<file path="src/rtl/fc2_sched.sv">
`default_nettype none
// ============================================================================
//  Module      : fc2_sched
//  Description : Sequencer for a bank of NUM_COL fc2_column accumulators.
//                Drives the shared in_count phase, feature/weight/bias read
//                addresses, captures each group's rounded column sums and
//                repeats the pass NUM_GROUPS times.
//                Optional running argmax over all outputs: FC2_ARGMAX_EN.
//  Revision    : 1.0 - initial release
// ============================================================================
module fc2_sched #(
   parameter int NUM_COL    = 4,
   parameter int NUM_GROUPS = 3,
   parameter int SUM_W      = 25,
   parameter int GRP_W      = 2
`ifdef FC2_ARGMAX_EN
   ,
   parameter int IDX_W      = ((NUM_COL * NUM_GROUPS) > 1) ? $clog2(NUM_COL * NUM_GROUPS) : 1
`endif
) (
   input  logic                       clk,
   input  logic                       rst_n,
   input  logic                       start,
   output logic                       busy,
   output logic                       done,
   output logic [8:0]                 in_count,
   output logic                       feat_rd,
   output logic [7:0]                 feat_addr,
   output logic [GRP_W+7:0]           w_addr,
   output logic [GRP_W-1:0]           b_addr,
   input  logic [NUM_COL*SUM_W-1:0]   col_sum,
   output logic                       res_valid,
   output logic [GRP_W-1:0]           res_group,
   output logic [NUM_COL*SUM_W-1:0]   res_data
`ifdef FC2_ARGMAX_EN
   ,
   output logic [IDX_W-1:0]           max_idx,
   output logic signed [SUM_W-1:0]    max_val
`endif
);

   typedef enum logic [1:0] {
      S_IDLE = 2'd0,
      S_RUN  = 2'd1,
      S_DONE = 2'd2
   } state_t;

   localparam logic [8:0]       c_CNT_LAST = 9'd260;
   localparam logic [8:0]       c_CNT_FEAT = 9'd256;
   localparam logic [8:0]       c_IN_IDLE  = 9'd511;
   localparam logic [GRP_W-1:0] c_LAST_GRP = GRP_W'(NUM_GROUPS - 1);

   state_t            r_state, w_state_nxt;
   logic [8:0]        r_cnt, w_cnt_nxt;
   logic [GRP_W-1:0]  r_group, w_group_nxt;
   logic              w_accept;
   logic              w_capture;

   assign w_accept  = (r_state == S_IDLE) && start;
   assign w_capture = (r_state == S_RUN) && (r_cnt == c_CNT_LAST);

   // State, phase counter and group index registers
   always_ff @(posedge clk) begin
      if (!rst_n) begin
         r_state <= S_IDLE;
         r_cnt   <= 9'd0;
         r_group <= '0;
      end else begin
         r_state <= w_state_nxt;
         r_cnt   <= w_cnt_nxt;
         r_group <= w_group_nxt;
      end
   end

   // Next-state: free-running phase count, group advance after phase 260
   always_comb begin
      w_state_nxt = r_state;
      w_cnt_nxt   = r_cnt;
      w_group_nxt = r_group;
      case (r_state)
         S_IDLE: begin
            if (start) begin
               w_state_nxt = S_RUN;
               w_cnt_nxt   = 9'd0;
               w_group_nxt = '0;
            end
         end
         S_RUN: begin
            if (r_cnt == c_CNT_LAST) begin
               w_cnt_nxt = 9'd0;
               if (r_group != c_LAST_GRP) begin
                  w_group_nxt = r_group + 1'b1;
               end else begin
                  w_state_nxt = S_DONE;
               end
            end else begin
               w_cnt_nxt = r_cnt + 9'd1;
            end
         end
         S_DONE: begin
            w_state_nxt = S_IDLE;
         end
         default: begin
            w_state_nxt = S_IDLE;
         end
      endcase
   end

   // Registered outputs derived from the next state so they align with in_count
   always_ff @(posedge clk) begin
      if (!rst_n) begin
         busy      <= 1'b0;
         done      <= 1'b0;
         in_count  <= c_IN_IDLE;
         feat_rd   <= 1'b0;
         feat_addr <= 8'd0;
         w_addr    <= '0;
         b_addr    <= '0;
      end else begin
         busy     <= (w_state_nxt != S_IDLE);
         done     <= (w_state_nxt == S_DONE);
         in_count <= (w_state_nxt == S_RUN) ? w_cnt_nxt : c_IN_IDLE;
         feat_rd  <= (w_state_nxt == S_RUN) && (w_cnt_nxt < c_CNT_FEAT);
         if ((w_state_nxt == S_RUN) && (w_cnt_nxt < c_CNT_FEAT)) begin
            feat_addr <= w_cnt_nxt[7:0];
            w_addr    <= {w_group_nxt, w_cnt_nxt[7:0]};
         end
         if (w_state_nxt == S_RUN) begin
            b_addr <= w_group_nxt;
         end
      end
   end

   // Capture rounded column sums at phase 260, flag them one cycle later
   always_ff @(posedge clk) begin
      if (!rst_n) begin
         res_valid <= 1'b0;
         res_group <= '0;
         res_data  <= '0;
      end else begin
         res_valid <= w_capture;
         if (w_capture) begin
            res_data  <= col_sum;
            res_group <= r_group;
         end
      end
   end

`ifdef FC2_ARGMAX_EN
   logic                     r_max_have, w_am_have;
   logic [IDX_W-1:0]         r_max_idx, w_am_idx;
   logic signed [SUM_W-1:0]  r_max_val, w_am_val;

   // Scan this group's slices in column order; strict compare keeps lowest index
   always_comb begin
      w_am_have = r_max_have;
      w_am_idx  = r_max_idx;
      w_am_val  = r_max_val;
      for (int c = 0; c < NUM_COL; c++) begin
         if (!w_am_have || ($signed(col_sum[c*SUM_W +: SUM_W]) > w_am_val)) begin
            w_am_have = 1'b1;
            w_am_val  = $signed(col_sum[c*SUM_W +: SUM_W]);
            w_am_idx  = IDX_W'(int'(r_group) * NUM_COL + c);
         end
      end
   end

   // Running maximum, cleared when a new pass is accepted
   always_ff @(posedge clk) begin
      if (!rst_n) begin
         r_max_have <= 1'b0;
         r_max_idx  <= '0;
         r_max_val  <= '0;
      end else if (w_accept) begin
         r_max_have <= 1'b0;
      end else if (w_capture) begin
         r_max_have <= w_am_have;
         r_max_idx  <= w_am_idx;
         r_max_val  <= w_am_val;
      end
   end

   assign max_idx = r_max_idx;
   assign max_val = r_max_val;
`else
   logic w_unused_accept;
   assign w_unused_accept = w_accept;
`endif

endmodule
`default_nettype wire

</file>
<file path="config.mk">
export PLATFORM = ihp-sg13g2
export DESIGN_NAME = fc2_sched
export DESIGN_NICKNAME = d
export VERILOG_FILES = /design/src/rtl/fc2_sched.sv
export SDC_FILE = /design/constraint.sdc
export NUM_CORES = 1
export LEC_CHECK = 0
export BUFFER_PORTS_ARGS = -buffer_cell sg13g2_buf_2
export CAP_MARGIN = 20
export CORE_MARGIN = 30
export CORE_UTILIZATION = 39
export DETAILED_ROUTE_END_ITERATION = 16
export MAX_ROUTING_LAYER = Metal4
export SKIP_CTS_REPAIR_TIMING = 1
export SYNTH_ARGS = -nofsm -noshare
export SYNTH_HDL_FRONTEND = slang
export SYNTH_SLANG_ARGS = --single-unit
</file>
<file path="constraint.sdc">
create_clock -name clk -period 1.45 [get_ports clk]
set_input_delay 0 -clock clk [delete_from_list [all_inputs] [get_ports clk]]
set_output_delay 0 -clock clk [all_outputs]
set_load 0.01 [all_outputs]
</file>
== Yosys cells after proc, flatten, opt, wreduce, memory -nomap -nowiden ==
Index checks and enable logic that the tools add are counted.

* Register bits after elaboration: 148
* Input bits: 103
* Output and inout bits: 135
* Word-level logic and storage cells: 37

* $add $sub $neg: 2
* Order comparisons: 1
* Equal/unequal tests: 5
* Muxes and demuxes: 11
* Reduce and logical (&&, ||, !) cells: 5

{| class="wikitable"
|+ Operator list
! operator !! count
|-
| 9-bit 2-to-1 mux || 2
|-
| 9-bit case mux with 2 select lines || 1
|-
| 2-bit 2-to-1 mux || 6
|-
| 9-bit by 1-bit adder with 9-bit output, second input constant || 1
|-
| 9-bit equality test, second input constant || 1
|-
| 9-bit less-than comparator, second input constant || 1
|-
| 2-bit case mux with 2 select lines || 2
|-
| 2-bit by 1-bit equality test with 1-bit output, second input constant || 2
|-
| 2-bit by 1-bit adder with 2-bit output, second input constant || 1
|-
| 2-bit equality test, second input constant || 1
|-
| 1-bit logical AND || 2
|-
| 2-bit zero test || 1
|-
| 2-bit inequality test, second input constant || 1
|-
| 2-bit AND reduction || 1
|-
| 2-bit nonzero test || 1
|}

== Depth between registers and ports, before layout ==
Gate-level depths: netlist of the first run.

* Depth in word-level cells: 6
* Mapped depth: 10
* Mapped depth without buffers: 5

== Least setup slack after synthesis of the first run ==
Ideal clock, no wire load.

* Path kind: register to register
* From: register r_cnt[1]
* To: register res_data[74]
* Setup time: 0.117 ns
* Arrival: 1.185 ns
* Required time: 1.333 ns
* Setup slack: 0.148 ns
* Stages on the path, launching flop included: 11
* Clock period less this slack: 1.302 ns
* Path through: dfrbpq_1 -> buf_8 -> nor4_2 -> and4_1 -> buf_8 -> nand2_2 -> buf_4 -> buf_16 -> buf_16 -> mux2_1 -> and2_1

* Cells in the longest elaborated chain, start to end: 2

{| class="wikitable"
|+ RTL lines
! element !! line !! text
|-
| from (decl) || 54 || <nowiki>logic [8:0] r_cnt, w_cnt_nxt;</nowiki>
|-
| from (signal assigned) || 70 || <nowiki>r_cnt <= w_cnt_nxt;</nowiki>
|-
| 9-bit equality test || 60 || <nowiki>assign w_capture = (r_state == S_RUN) && (r_cnt == c_CNT_LAST);</nowiki>
|-
| 1-bit logical AND || 60 ||
|-
| to (signal assigned) || 143 || <nowiki>res_data <= col_sum;</nowiki>
|-
| to (decl) || 34 || <nowiki>output logic [NUM_COL*SUM_W-1:0] res_data</nowiki>
|}

Every way passes these cells.
A chain may end at the register's enable or synchronous reset.

== Worst setup path in the final report of the first run ==
* From: register r_cnt[1]
* To: register feat_addr[0]

* Cells in the longest elaborated chain, start to end: 5
* Elaborated cells on any way between the ends: 10

{| class="wikitable"
|+ RTL lines
! element !! line !! text
|-
| 9-bit by 1-bit adder with 9-bit output or 9-bit equality test (tied branches) || 97, 89 ||
|-
| 9-bit 2-to-1 mux or 2-bit 2-to-1 mux (tied branches) || 89 || <nowiki>if (r_cnt == c_CNT_LAST) begin</nowiki>
|-
| 9-bit case mux with 2 select lines or 2-bit case mux with 2 select lines (tied branches) || 80 || <nowiki>case (r_state)</nowiki>
|-
| 9-bit less-than comparator or 2-bit by 1-bit equality test with 1-bit output (tied branches) || 124 || <nowiki>if ((w_state_nxt == S_RUN) && (w_cnt_nxt < c_CNT_FEAT)) begin</nowiki>
|-
| 1-bit logical AND || 124 ||
|-
| to (signal assigned) || 125 || <nowiki>feat_addr <= w_cnt_nxt[7:0];</nowiki>
|-
| to (decl) || 28 || <nowiki>output logic [7:0] feat_addr,</nowiki>
|}

Parallel ways exist; a longest one is shown, timed or not.

==> results of run 1 <==
[layer usage]
| metal | up-vias | track usage, % |
|---|---|---|
| Metal2 | 2214 | 16.1 |
| Metal4 | 0 | 0 |
| Metal5 | - | - |
| Metal3 | 71 | 10.4 |
| Metal1 | 2778 | - |
[worst max-delay path: stages (launching register included)]
cell	delay (ns)
sg13g2_dfrbpq_1	0.18
sg13g2_buf_1	0.13
sg13g2_nand4_1	0.15
sg13g2_buf_1	0.11
sg13g2_or3_1	0.14
sg13g2_a221oi_1	0.18
sg13g2_buf_1	0.13
sg13g2_nand2b_1	0.17
sg13g2_a22oi_1	0.09
[through the flow]
stage          setup slack [ns]  total power, uW  std cells
6_report                 0.0209            10300       1058
3_5_place_dp             0.0649             5550        892
2_1_floorplan             0.148             5400        653
3_3_place_gp             0.0808             5550        892
4_1_cts                  0.0433            10200        952
5_1_grt                 -0.0560            10600       1058
[kinds of logic after synthesis]
logic type	count (synthesis)	synth area share [%]
AND/OR/NAND/NOR	183	14.4
flip-flops	139	59.0
multiplexers	109	17.1
buffers and inverters	55	6.91
AO/OA/AOI/OAI	27	2.37
XOR/XNOR	1	0.126
other	1	0.0628
[area by class of cell]
type / instances / area (um^2)
clock buffers: 49 / 1500
clock inverters: 11 / 59.9
fillers: 1461 / 11500
inverters: 7 / 38.1
multi-input cells: 320 / 3930
flip-flops and latches: 139 / 6810
tie cells: 139 / 1010
repair buffers: 393 / 4350
[worst max-delay path by stage]
stage                              end     start  slack, ns  cells after the start
after floorplan           res_data[74]  r_cnt[1]       0.15                     10
after global routing      feat_addr[5]  r_cnt[1]      -0.06                      8
final                     feat_addr[0]  r_cnt[1]       0.02                      8
after global placement    feat_addr[1]  r_cnt[1]       0.08                      8
after detailed placement  feat_addr[1]  r_cnt[1]       0.06                      8
after CTS                 res_data[73]  r_cnt[3]       0.04                      7
[report_power, final]
part / switching [uW] / total (uW) / internal, uW
combinational: 189 / 458 / 269
sequential: 11.4 / 5230 / 5220
clock: 1360 / 4640 / 3290
[cell usage in the layout (no fill, tap or decap), types with 15 or more instances in the layout]
cell,netlist,final
sg13g2_buf_2,4,239
sg13g2_dfrbpq_1,139,139
sg13g2_tiehi,1,139
sg13g2_and2_1,110,110
sg13g2_mux2_1,109,109
sg13g2_dlygate4sd3_1,0,102
sg13g2_buf_1,26,38
sg13g2_buf_8,3,37
sg13g2_inv_1,7,18
sg13g2_buf_16,8,16
sg13g2_nor2_1,15,15
[registers in the layout, indices dropped and copies added (netlist names)]
| register | count |
|---|---|
| feat_addr | 7 |
| w_addr | 3 |
| r_group | 2 |
| res_data | 100 |
| r_state | 2 |
| res_group | 2 |
| r_cnt | 9 |
| b_addr | 2 |
| busy | 1 |
| feat_rd | 1 |
| in_count | 9 |
| res_valid | 1 |
==> out/qor.txt, run 1 <==
RUN STATUS
---------------------------------------------------------------------------------
Result of the run                                                    complete, but fails checks
Violated checks                                                      fanout limit

ROUTE
---------------------------------------------------------------------------------
Violation count after the first detailed-route iteration                      217
Wire length per cell after detailed routing                               27.3 um
Final wirelength                                                         28900 um
Top metal layer carrying routed signals                                    Metal4
Post-route Metal2 wirelength                                             16400 um
DRC viols                                                                       0
Count of antenna-violating nets left after detailed routing                     0
Length of the first detailed-routing pass in iterations                         6
Length of routed Metal4 wiring                                             577 um
Amount of wire on Metal3 after detailed routing                          11900 um
Detailed-route vias per instance                                             4.79
Detailed-route via count                                                     5063

CRITICAL PATH
---------------------------------------------------------------------------------
Classification of the worst setup path                               register to register
Startpoint class of the critical path                                    register
Number of cells traversed by the worst register-to-register path                8
Register-to-register setup slack                                          0.02 ns
Crit path arrival time                                                    1.66 ns
Critical path endpoint category                                          register
Reg-to-reg endpoint                                                  feat_addr[0]
Start of the worst register-to-register path                             r_cnt[1]
Worst EP required                                                         1.68 ns
Largest fanout of any net on the critical path                                  7

TIMING
---------------------------------------------------------------------------------
Final period util                                                           98.6%
Shortest period the worst path allows                                     1.43 ns
Slew HR                                                                     91.1%
Total setup violations reported at the end of the flow                          0
Aggregate negative setup slack                                               0 ns
Peak clock frequency supported by timing                                0.700 GHz
Count of final hold-check violations                                            0
Final Max Tran Viols                                                            0
Clock Skews                                                            0.00589 ns
Minimum hold slack                                                       0.272 ns
Slew at the pin closest to its max-slew limit                            0.222 ns
Pins over their fanout limit                                                    1

CLOCK NETWORK
---------------------------------------------------------------------------------
Clock tree from TritonCTS                                                   built
Count of H-tree levels built during CTS                                         5
Count of clock tree sinks                                                     139
Clock latency of the later-clocked register in the worst-skew pair        0.37 ns
Reg clk slew, reported paths                                              0.03 ns
Number of buffers created by CTS                                               49
Root buffer cell                                                     sg13g2_buf_8
Largest buffer count on any clock path                                          3

GRT
---------------------------------------------------------------------------------
First-pass GRT wire length                                               38100 um
Gr ovfl total                                                                   0
Number of global-route vias before repair                                    5000
Largest net degree at the start of global routing                              17
Antenna violations before repair                                                0
Tot GR Track Use                                                            8.98%

SYNTHESIS
---------------------------------------------------------------------------------
Number of warning messages in the yosys log                                     1
Most frequent cell after synthesis                                   sg13g2_dfrbpq_1
Gate count of the mapped netlist                                              515
Synthesized flop and latch total                                              139
Synth top area cells                                                 sg13g2_dfrbpq_1, sg13g2_mux2_1, sg13g2_and2_1, sg13g2_buf_16, sg13g2_buf_1
Post-synthesis cell type count                                                 31
Main synth FF type                                                   sg13g2_dfrbpq_1
Most used standard cells in the synthesized netlist                  sg13g2_dfrbpq_1, sg13g2_and2_1, sg13g2_mux2_1
Synth area leader                                                    sg13g2_dfrbpq_1
Share of the synthesized area in the top cell type                          59.0%
Combined area of all synthesized cells                                 11500 um^2
Mean Syn Cell Area                                                      22.4 um^2
Post-synthesis sequential area ratio                                        59.0%

DIE
---------------------------------------------------------------------------------
Width of the die                                                           232 um
Placement row count                                                            45
Area of the placeable core                                             29200 um^2
I/O pin total                                                                 238
Initial Utilization                                                         39.5%
Die area                                                               53900 um^2
Overall die height                                                         232 um
Tap cell instance count                                                         0

PLACE
---------------------------------------------------------------------------------
Port Buffer Count                                                             237
Post-DP Area                                                           14400 um^2
Post-DP HPWL                                                             21700 um
Global placer's final weighted congestion                                   0.713

CELLS AND AREA
---------------------------------------------------------------------------------
Cell area after layout                                                 17700 um^2
Layout Area Growth over Synthesis                                           53.3%
Post-layout utilization of the core                                         60.6%
Ratio of cells with drive above 1 in the final layout                       28.8%
Ant diodes                                                                      0
Net total in the final layout                                                1152

HOLD PATH
---------------------------------------------------------------------------------
Terminating pin of the worst hold path                               res_data[45]
Beginning of the worst hold path                                      col_sum[45]
Number of cells on the worst hold path                                          4
Class of the worst hold path                                         primary input to register

RUN
---------------------------------------------------------------------------------
Count of max-cap constraint violations                                          0

PWR
---------------------------------------------------------------------------------
Power per standard cell area                                          584 nW/um^2
VDD IR-drop max                                                         0.00484 V
Reported leakage power                                                   0.875 uW

Power figures use the tool's default switching activity.
==> inputs of run 2 (changes only) <==
- BUFFER_PORTS_ARGS: -buffer_cell sg13g2_buf_2 -> -buffer_cell sg13g2_buf_4
- MAX_ROUTING_LAYER: Metal4 -> unset
- clock period: 1.45 -> 1.59 ns (I/O delays scaled with it)
==> run 2 against run 1 <==
- the run still ends with fanout limit unresolved
- final cell count is 0.57% lower
- via count is 2.5% higher
- global-route usage is 2.1 points lower
- largest power group unchanged
- highest routed layer unchanged
==> out/qor.txt, run 2 (synthesis gave the netlist of run 1 again) <==
RUN STATUS
----------------------------------------------------------------------------------
Result of the run                                                     complete, but fails checks
Violated checks                                                       fanout limit

DIE
----------------------------------------------------------------------------------
Width of the die                                                            232 um   unchanged
I/O pin total                                                                  238   unchanged
Tap cell instance count                                                          0   unchanged
Placement row count                                                             45   unchanged
Overall die height                                                          232 um   unchanged
Area of the placeable core                                              29200 um^2   unchanged
Die area                                                                53900 um^2   unchanged
Initial Utilization                                                          39.5%   unchanged

CELLS AND AREA
----------------------------------------------------------------------------------
Count of fill cells added during filler insertion                             1338   -8.4%
Layout Area Growth over Synthesis                                            63.2%
Net total in the final layout                                                 1146   -0.52%
Ratio of cells with drive above 1 in the final layout                        28.4%   -0.41 points
Leading cell type in the layout, fill and taps excluded               sg13g2_buf_4
Register with the most flip-flops                                         res_data
Flip-flop count of the largest register, all copies and words added            100   unchanged
Top library cells by usage in the layout, fill and taps aside         sg13g2_buf_4, sg13g2_dfrbpq_1, sg13g2_tiehi
Biggest registers after layout                                        res_data: 100 flops, in_count: 9 flops, r_cnt: 9 flops
Ant diodes                                                                       0   unchanged

PWR
----------------------------------------------------------------------------------
Reported leakage power                                                    0.848 uW   -3.1%
Combinational cell fraction of total power                                    5.2%   +0.8 points
Sequential share of power                                                    50.3%   -0.3 points
VDD IR-drop max                                                          0.00464 V   -4.2%
Clock share of power                                                         44.5%   -0.4 points
Design internal power                                                      8070 uW   -8.0%
Power per standard cell area                                           504 nW/um^2   -14%
Sw Share                                                                     15.0%   -0.10 points
Net switching power figure                                                 1420 uW   -8.8%

ROUTE
----------------------------------------------------------------------------------
Length of the first detailed-routing pass in iterations                          4   -2
Detailed-route via count                                                      5192   +2.5%
Detailed-route vias per instance                                              4.94   +3.1%
Count of antenna-violating nets left after detailed routing                      0   unchanged
Final wirelength                                                          29600 um   +2.3%
Violation count after the first detailed-route iteration                       245   +13%
Wire length per cell after detailed routing                                28.2 um   +2.9%
DRC viols                                                                        0   unchanged

CRITICAL PATH
----------------------------------------------------------------------------------
Delay of the slowest cell on the worst path                                0.23 ns   +0.05 ns
Worst EP required                                                          1.83 ns   +0.15 ns
Largest fanout of any net on the critical path                                   8   +1
Startpoint class of the critical path                                     register
Crit path arrival time                                                     1.70 ns   +0.04 ns
Classification of the worst setup path                                register to register
Worst path cell trace                                                 nor4_2 -> and4_1 -> nand2_2 -> buf_4 -> buf_2 -> buf_2 -> mux2_1 -> and2_1
Crit path top cell by count                                           sg13g2_buf_2
Highest-delay cell along the critical path                            sg13g2_dfrbpq_1
Top Family by Delay on Critical Path                                  simple AND/OR/NAND/NOR gates
Critical path endpoint category                                           register
Buf/Inv on CP                                                                    3   unchanged

PLACE
----------------------------------------------------------------------------------
Port Buffer Count                                                              237   unchanged
Worst setup timing slack at the placement stage                           0.140 ns   +0.0746 ns
Post-DP HPWL                                                              23300 um   +7.3%
Global placer's final weighted congestion                                    0.579   -19%

CLOCK NETWORK
----------------------------------------------------------------------------------
Count of H-tree levels built during CTS                                          5   unchanged
Count of clock tree sinks                                                      139   unchanged
Largest buffer count on any clock path                                           3   unchanged
Number of buffers created by CTS                                                49   unchanged
Clock latency of the later-clocked register in the worst-skew pair         0.37 ns   about the same
Root buffer cell                                                      sg13g2_buf_8
Clock tree from TritonCTS                                                    built
Reg clk slew, reported paths                                               0.02 ns   about the same

TIMING
----------------------------------------------------------------------------------
Unrepaired setup endpoints after global routing                                 no
Pins over their fanout limit                                                     1   unchanged
Count of final hold-check violations                                             0   unchanged
Peak clock frequency supported by timing                                 0.685 GHz   -2.1%
Clock Skews                                                             0.00516 ns   -0.000725 ns
Slew HR                                                                      90.6%   -0.58 points
Total setup violations reported at the end of the flow                           0   unchanged
Worst-case setup margin in the final layout                               0.131 ns   +0.110 ns
Final period util                                                            91.8%   -6.8 points
Final Max Tran Viols                                                             0   unchanged
Aggregate negative setup slack                                                0 ns   unchanged
Slew at the pin closest to its max-slew limit                             0.237 ns   +0.0145 ns
Shortest period the worst path allows                                      1.46 ns   +0.0301 ns

GRT
----------------------------------------------------------------------------------
Antenna violations before repair                                                 0   unchanged
Number of global-route vias before repair                                     5321   +6.4%
First-pass GRT wire length                                                40900 um   +7.5%
Largest net degree at the start of global routing                               17   unchanged
Tot GR Track Use                                                             6.85%   -2.1 points
Gr ovfl total                                                                    0   unchanged

HOLD PATH
----------------------------------------------------------------------------------
Class of the worst hold path                                          primary input to register

RUN
----------------------------------------------------------------------------------
Count of max-cap constraint violations                                           0   unchanged

-- run 2: changes by cell type in the layout (fill, tap and decap cells not counted), sizes merged --
cell / before / now
buf: 340 / 334
-- run 2: power by group through the flow --
stage | sequential, uW | combinational (uW) | clock, uW
after floorplan | 4810 | 112 | 0
after global placement | 4810 | 319 | 0
after detailed placement | 4810 | 322 | 0
after CTS | 4780 | 323 | 4300
after global routing | 4770 | 533 | 4490
final | 4780 | 494 | 4230
-- run 2: cell type report --
class | instances | area, um^2 | share of cell area [%]
flip-flops and latches | 139 | 6810 | 36.1
repair buffers | 387 | 5490 | 29.1
multi-input cells | 320 | 3930 | 20.9
clock buffers | 49 | 1500 | 7.98
tie cells | 139 | 1010 | 5.35
clock inverters | 11 | 59.9 | 0.318
inverters | 7 | 38.1 | 0.202
-- run 2: per-layer routing --
| layer | track usage (%) | up-vias | routed length [um] | part of all wire [%] |
|---|---|---|---|---|
| Metal1 | - | 2766 | - | - |
| Metal2 | 17.7 | 2325 | 16700 | 57 |
| Metal3 | 10.5 | 101 | 12000 | 41 |
| Metal4 | 0 | 0 | 832 | 2.8 |
| Metal5 | 0 | - | 0 | 0 |
-- run 2: stage by stage --
| stage | std cells | hold WS (ns) | util [%] | instance area, um^2 | total power [uW] |
|---|---|---|---|---|---|
| after detailed placement | 890 | 0.194 | 53.4 | 15600 | 5130 |
| after CTS | 950 | -0.200 | 58.8 | 17200 | 9400 |
| after global placement | 890 | 0.193 | 53.4 | 15600 | 5130 |
| final | 1052 | 0.206 | 64.5 | 18800 | 9500 |
| after global routing | 1052 | 0.191 | 64.5 | 18800 | 9800 |
| after floorplan | 653 | 0.167 | - | 12600 | 4920 |
-- run 2: tightest hold or removal path, cell delays in order --
cell	delay [ns]
sg13g2_dlygate4sd3_1	0.36
sg13g2_buf_4	0.10
sg13g2_and3_1	0.07
-- run 2: final timing paths --
kind / startpoint / endpoint / slack, ns / cells after the start
setup / recovery: r_cnt[4] / res_data[83] / 0.13 / 8
hold reg to reg: feat_addr[6] / feat_addr[6] / 0.32 / 2
setup reg to reg: r_cnt[4] / res_data[83] / 0.13 / 8
hold / removal: rst_n / b_addr[1] / 0.21 / 3
==> inputs of run 3 (changes only) <==
- HOLD_SLACK_MARGIN: unset -> 0.12
- clock period: 1.59 -> 1.85 ns (I/O delays scaled with it)
==> run 3 against run 2 <==
- the flow still finishes with violations (fanout limit)
- non-clock buffer count down 4
- largest power group unchanged
- first-iteration DRC count fell by 6.9%
- register-to-register slack gained 0.09 ns
- power down 14%
==> out/qor.txt, run 3 (synthesis gave the netlist of run 1 again) <==
HOLD PATH
----------------------------------------------------------------------------------
Beginning of the worst hold path                                             rst_n
Class of the worst hold path                                          primary input to register
Terminating pin of the worst hold path                                  r_state[1]
Number of cells on the worst hold path                                           4   +1

CRITICAL PATH
----------------------------------------------------------------------------------
Register-to-register setup slack                                           0.22 ns   +0.09 ns
Critical path endpoint category                                           register
Highest-delay cell along the critical path                            sg13g2_and4_1
Reg-to-reg endpoint                                                   res_data[78]
Worst path cell trace                                                 nor4_2 -> and4_1 -> nand2_2 -> buf_1 -> buf_1 -> mux2_1 -> and2_1
Buf/Inv on CP                                                                    2   -1
Worst EP required                                                          2.10 ns   +0.27 ns
Crit path arrival time                                                     1.88 ns   +0.18 ns
Classification of the worst setup path                                register to register
Delay of the slowest cell on the worst path                                0.26 ns   +0.03 ns
Number of cells traversed by the worst register-to-register path                 7   -1
Crit path top cell by count                                           sg13g2_buf_1
Top Family by Delay on Critical Path                                  simple AND/OR/NAND/NOR gates
Startpoint class of the critical path                                     register
Start of the worst register-to-register path                              r_cnt[1]
Largest fanout of any net on the critical path                                   7   -1

ROUTE
----------------------------------------------------------------------------------
Violation count after the first detailed-route iteration                       228   -6.9%
Final wirelength                                                          30000 um   +1.3%
Detailed-route via count                                                      5146   -0.89%
Count of antenna-violating nets left after detailed routing                      0   unchanged
Wire length per cell after detailed routing                                28.6 um   +1.7%
DRC viols                                                                        0   unchanged
Detailed-route vias per instance                                              4.91   -0.51%
Length of the first detailed-routing pass in iterations                          4   unchanged

PLACE
----------------------------------------------------------------------------------
Port Buffer Count                                                              237   unchanged
Post-DP HPWL                                                              23300 um   -0.26%
Post-DP Area                                                            15600 um^2   -0.17%
Global placer's final weighted congestion                                    0.575   -0.71%

PWR
----------------------------------------------------------------------------------
Power per standard cell area                                           435 nW/um^2   -14%
VDD IR-drop max                                                           0.0169 V   +260%
Reported leakage power                                                    0.845 uW   -0.31%

TIMING
----------------------------------------------------------------------------------
Slew HR                                                                      89.6%   -0.94 points
Shortest period the worst path allows                                      1.63 ns   +0.173 ns
Slew at the pin closest to its max-slew limit                             0.260 ns   +0.0236 ns
Final Max Tran Viols                                                             0   unchanged
Count of final hold-check violations                                             0   unchanged
Final period util                                                            88.2%   -3.6 points
Pins over their fanout limit                                                     1   unchanged
Clock Skews                                                             0.00773 ns   +0.00257 ns
Unrepaired setup endpoints after global routing                                 no
Peak clock frequency supported by timing                                 0.613 GHz   -11%
Total setup violations reported at the end of the flow                           0   unchanged
Aggregate negative setup slack                                                0 ns   unchanged

DIE
----------------------------------------------------------------------------------
Die area                                                                53900 um^2   unchanged
Initial Utilization                                                          39.5%   unchanged
I/O pin total                                                                  238   unchanged
Area of the placeable core                                              29200 um^2   unchanged
Tap cell instance count                                                          0   unchanged
Overall die height                                                          232 um   unchanged
Width of the die                                                            232 um   unchanged
Placement row count                                                             45   unchanged

CLOCK NETWORK
----------------------------------------------------------------------------------
Root buffer cell                                                      sg13g2_buf_8
Clock latency of the later-clocked register in the worst-skew pair         0.37 ns   about the same
Reg clk slew, reported paths                                               0.03 ns   about the same
Count of clock tree sinks                                                      139   unchanged
Count of H-tree levels built during CTS                                          5   unchanged
Clock tree from TritonCTS                                                    built
Number of buffers created by CTS                                                49   unchanged
Largest buffer count on any clock path                                           3   unchanged

CELLS AND AREA
----------------------------------------------------------------------------------
Ratio of cells with drive above 1 in the final layout                        28.1%   -0.27 points
Biggest registers after layout                                        res_data: 100 flops, in_count: 9 flops, r_cnt: 9 flops
Flip-flop count of the largest register, all copies and words added            100   unchanged
Register with the most flip-flops                                         res_data
Cell area after layout                                                  18800 um^2   -0.14%
Top library cells by usage in the layout, fill and taps aside         sg13g2_buf_4, sg13g2_dfrbpq_1, sg13g2_tiehi
Layout Area Growth over Synthesis                                            63.0%
Net total in the final layout                                                 1142   -0.35%
Leading cell type in the layout, fill and taps excluded               sg13g2_buf_4
Ant diodes                                                                       0   unchanged

GRT
----------------------------------------------------------------------------------
Number of global-route vias before repair                                     5194   -2.4%
Largest net degree at the start of global routing                               17   unchanged
Antenna violations before repair                                                 0   unchanged
Gr ovfl total                                                                    0   unchanged
Tot GR Track Use                                                             6.80%   -0.042 points
First-pass GRT wire length                                                40300 um   -1.6%

RUN STATUS
----------------------------------------------------------------------------------
Result of the run                                                     complete, but fails checks
Violated checks                                                       fanout limit

RUN
----------------------------------------------------------------------------------
Count of max-cap constraint violations                                           0   unchanged

[run 3: cell types whose count changed in the layout (fill, tap and decap cells not counted), sizes merged]
cell | before | now
buf | 334 | 330
[run 3: worst max-delay path by stage]
stage / start / endpoint / slack, ns / depth (start not counted)
6_report: r_cnt[1] / res_data[78] / 0.22 / 7
5_1_grt: r_cnt[1] / res_data[78] / 0.1 / 7
4_1_cts: r_cnt[1] / res_data[78] / 0.21 / 7
3_5_place_dp: r_cnt[1] / res_data[41] / 0.23 / 7
3_3_place_gp: r_cnt[4] / res_data[42] / 0.28 / 7
2_1_floorplan: r_cnt[1] / res_data[74] / 0.55 / 10
[run 3: per-stage QoR]
| stage | worst slack, ns | util [%] | power, uW | hold WS [ns] | cells |
|---|---|---|---|---|---|
| after detailed placement | 0.232 | 53.3 | 4420 | 0.200 | 886 |
| after CTS | 0.206 | 58.7 | 8100 | -0.193 | 946 |
| after global placement | 0.276 | 53.3 | 4410 | 0.200 | 886 |
| final | 0.218 | 64.4 | 8190 | 0.213 | 1048 |
| after floorplan | 0.548 | - | 4230 | 0.167 | 653 |
| after global routing | 0.0992 | 64.4 | 8430 | 0.201 | 1048 |
[run 3: where the power goes]
| part | switching, uW | internal, uW | total [uW] |
|---|---|---|---|
| clock network | 1080 | 2580 | 3660 |
| registers | 10.7 | 4090 | 4100 |
| logic | 155 | 272 | 427 |
[run 3: tightest hold or removal path: cells and delay by family]
family / cells / cell delay (ns)
buffers and inverters: 2 / 0.45
and+or+nand+nor: 2 / 0.09
[run 3: area by class of cell]
class | instances | area (um^2)
clock inverter | 11 | 59.9
timing repair buffer | 383 | 5470
multi-input combinational | 320 | 3930
sequential | 139 | 6810
tie | 139 | 1010
clock buffer | 49 | 1500
inverter | 7 | 38.1
fill | 1365 | 10400
[run 3: routing by layer]
metal   routed length (um)  vias up  share of wire [%]  GRT usage (%)
Metal1                   -     2753                  -              -
Metal2               17400     2320                 58           17.3
Metal3               12300       73                 41           10.6
Metal4                 298        0               0.99              0
Metal5                   0        -                  0              0
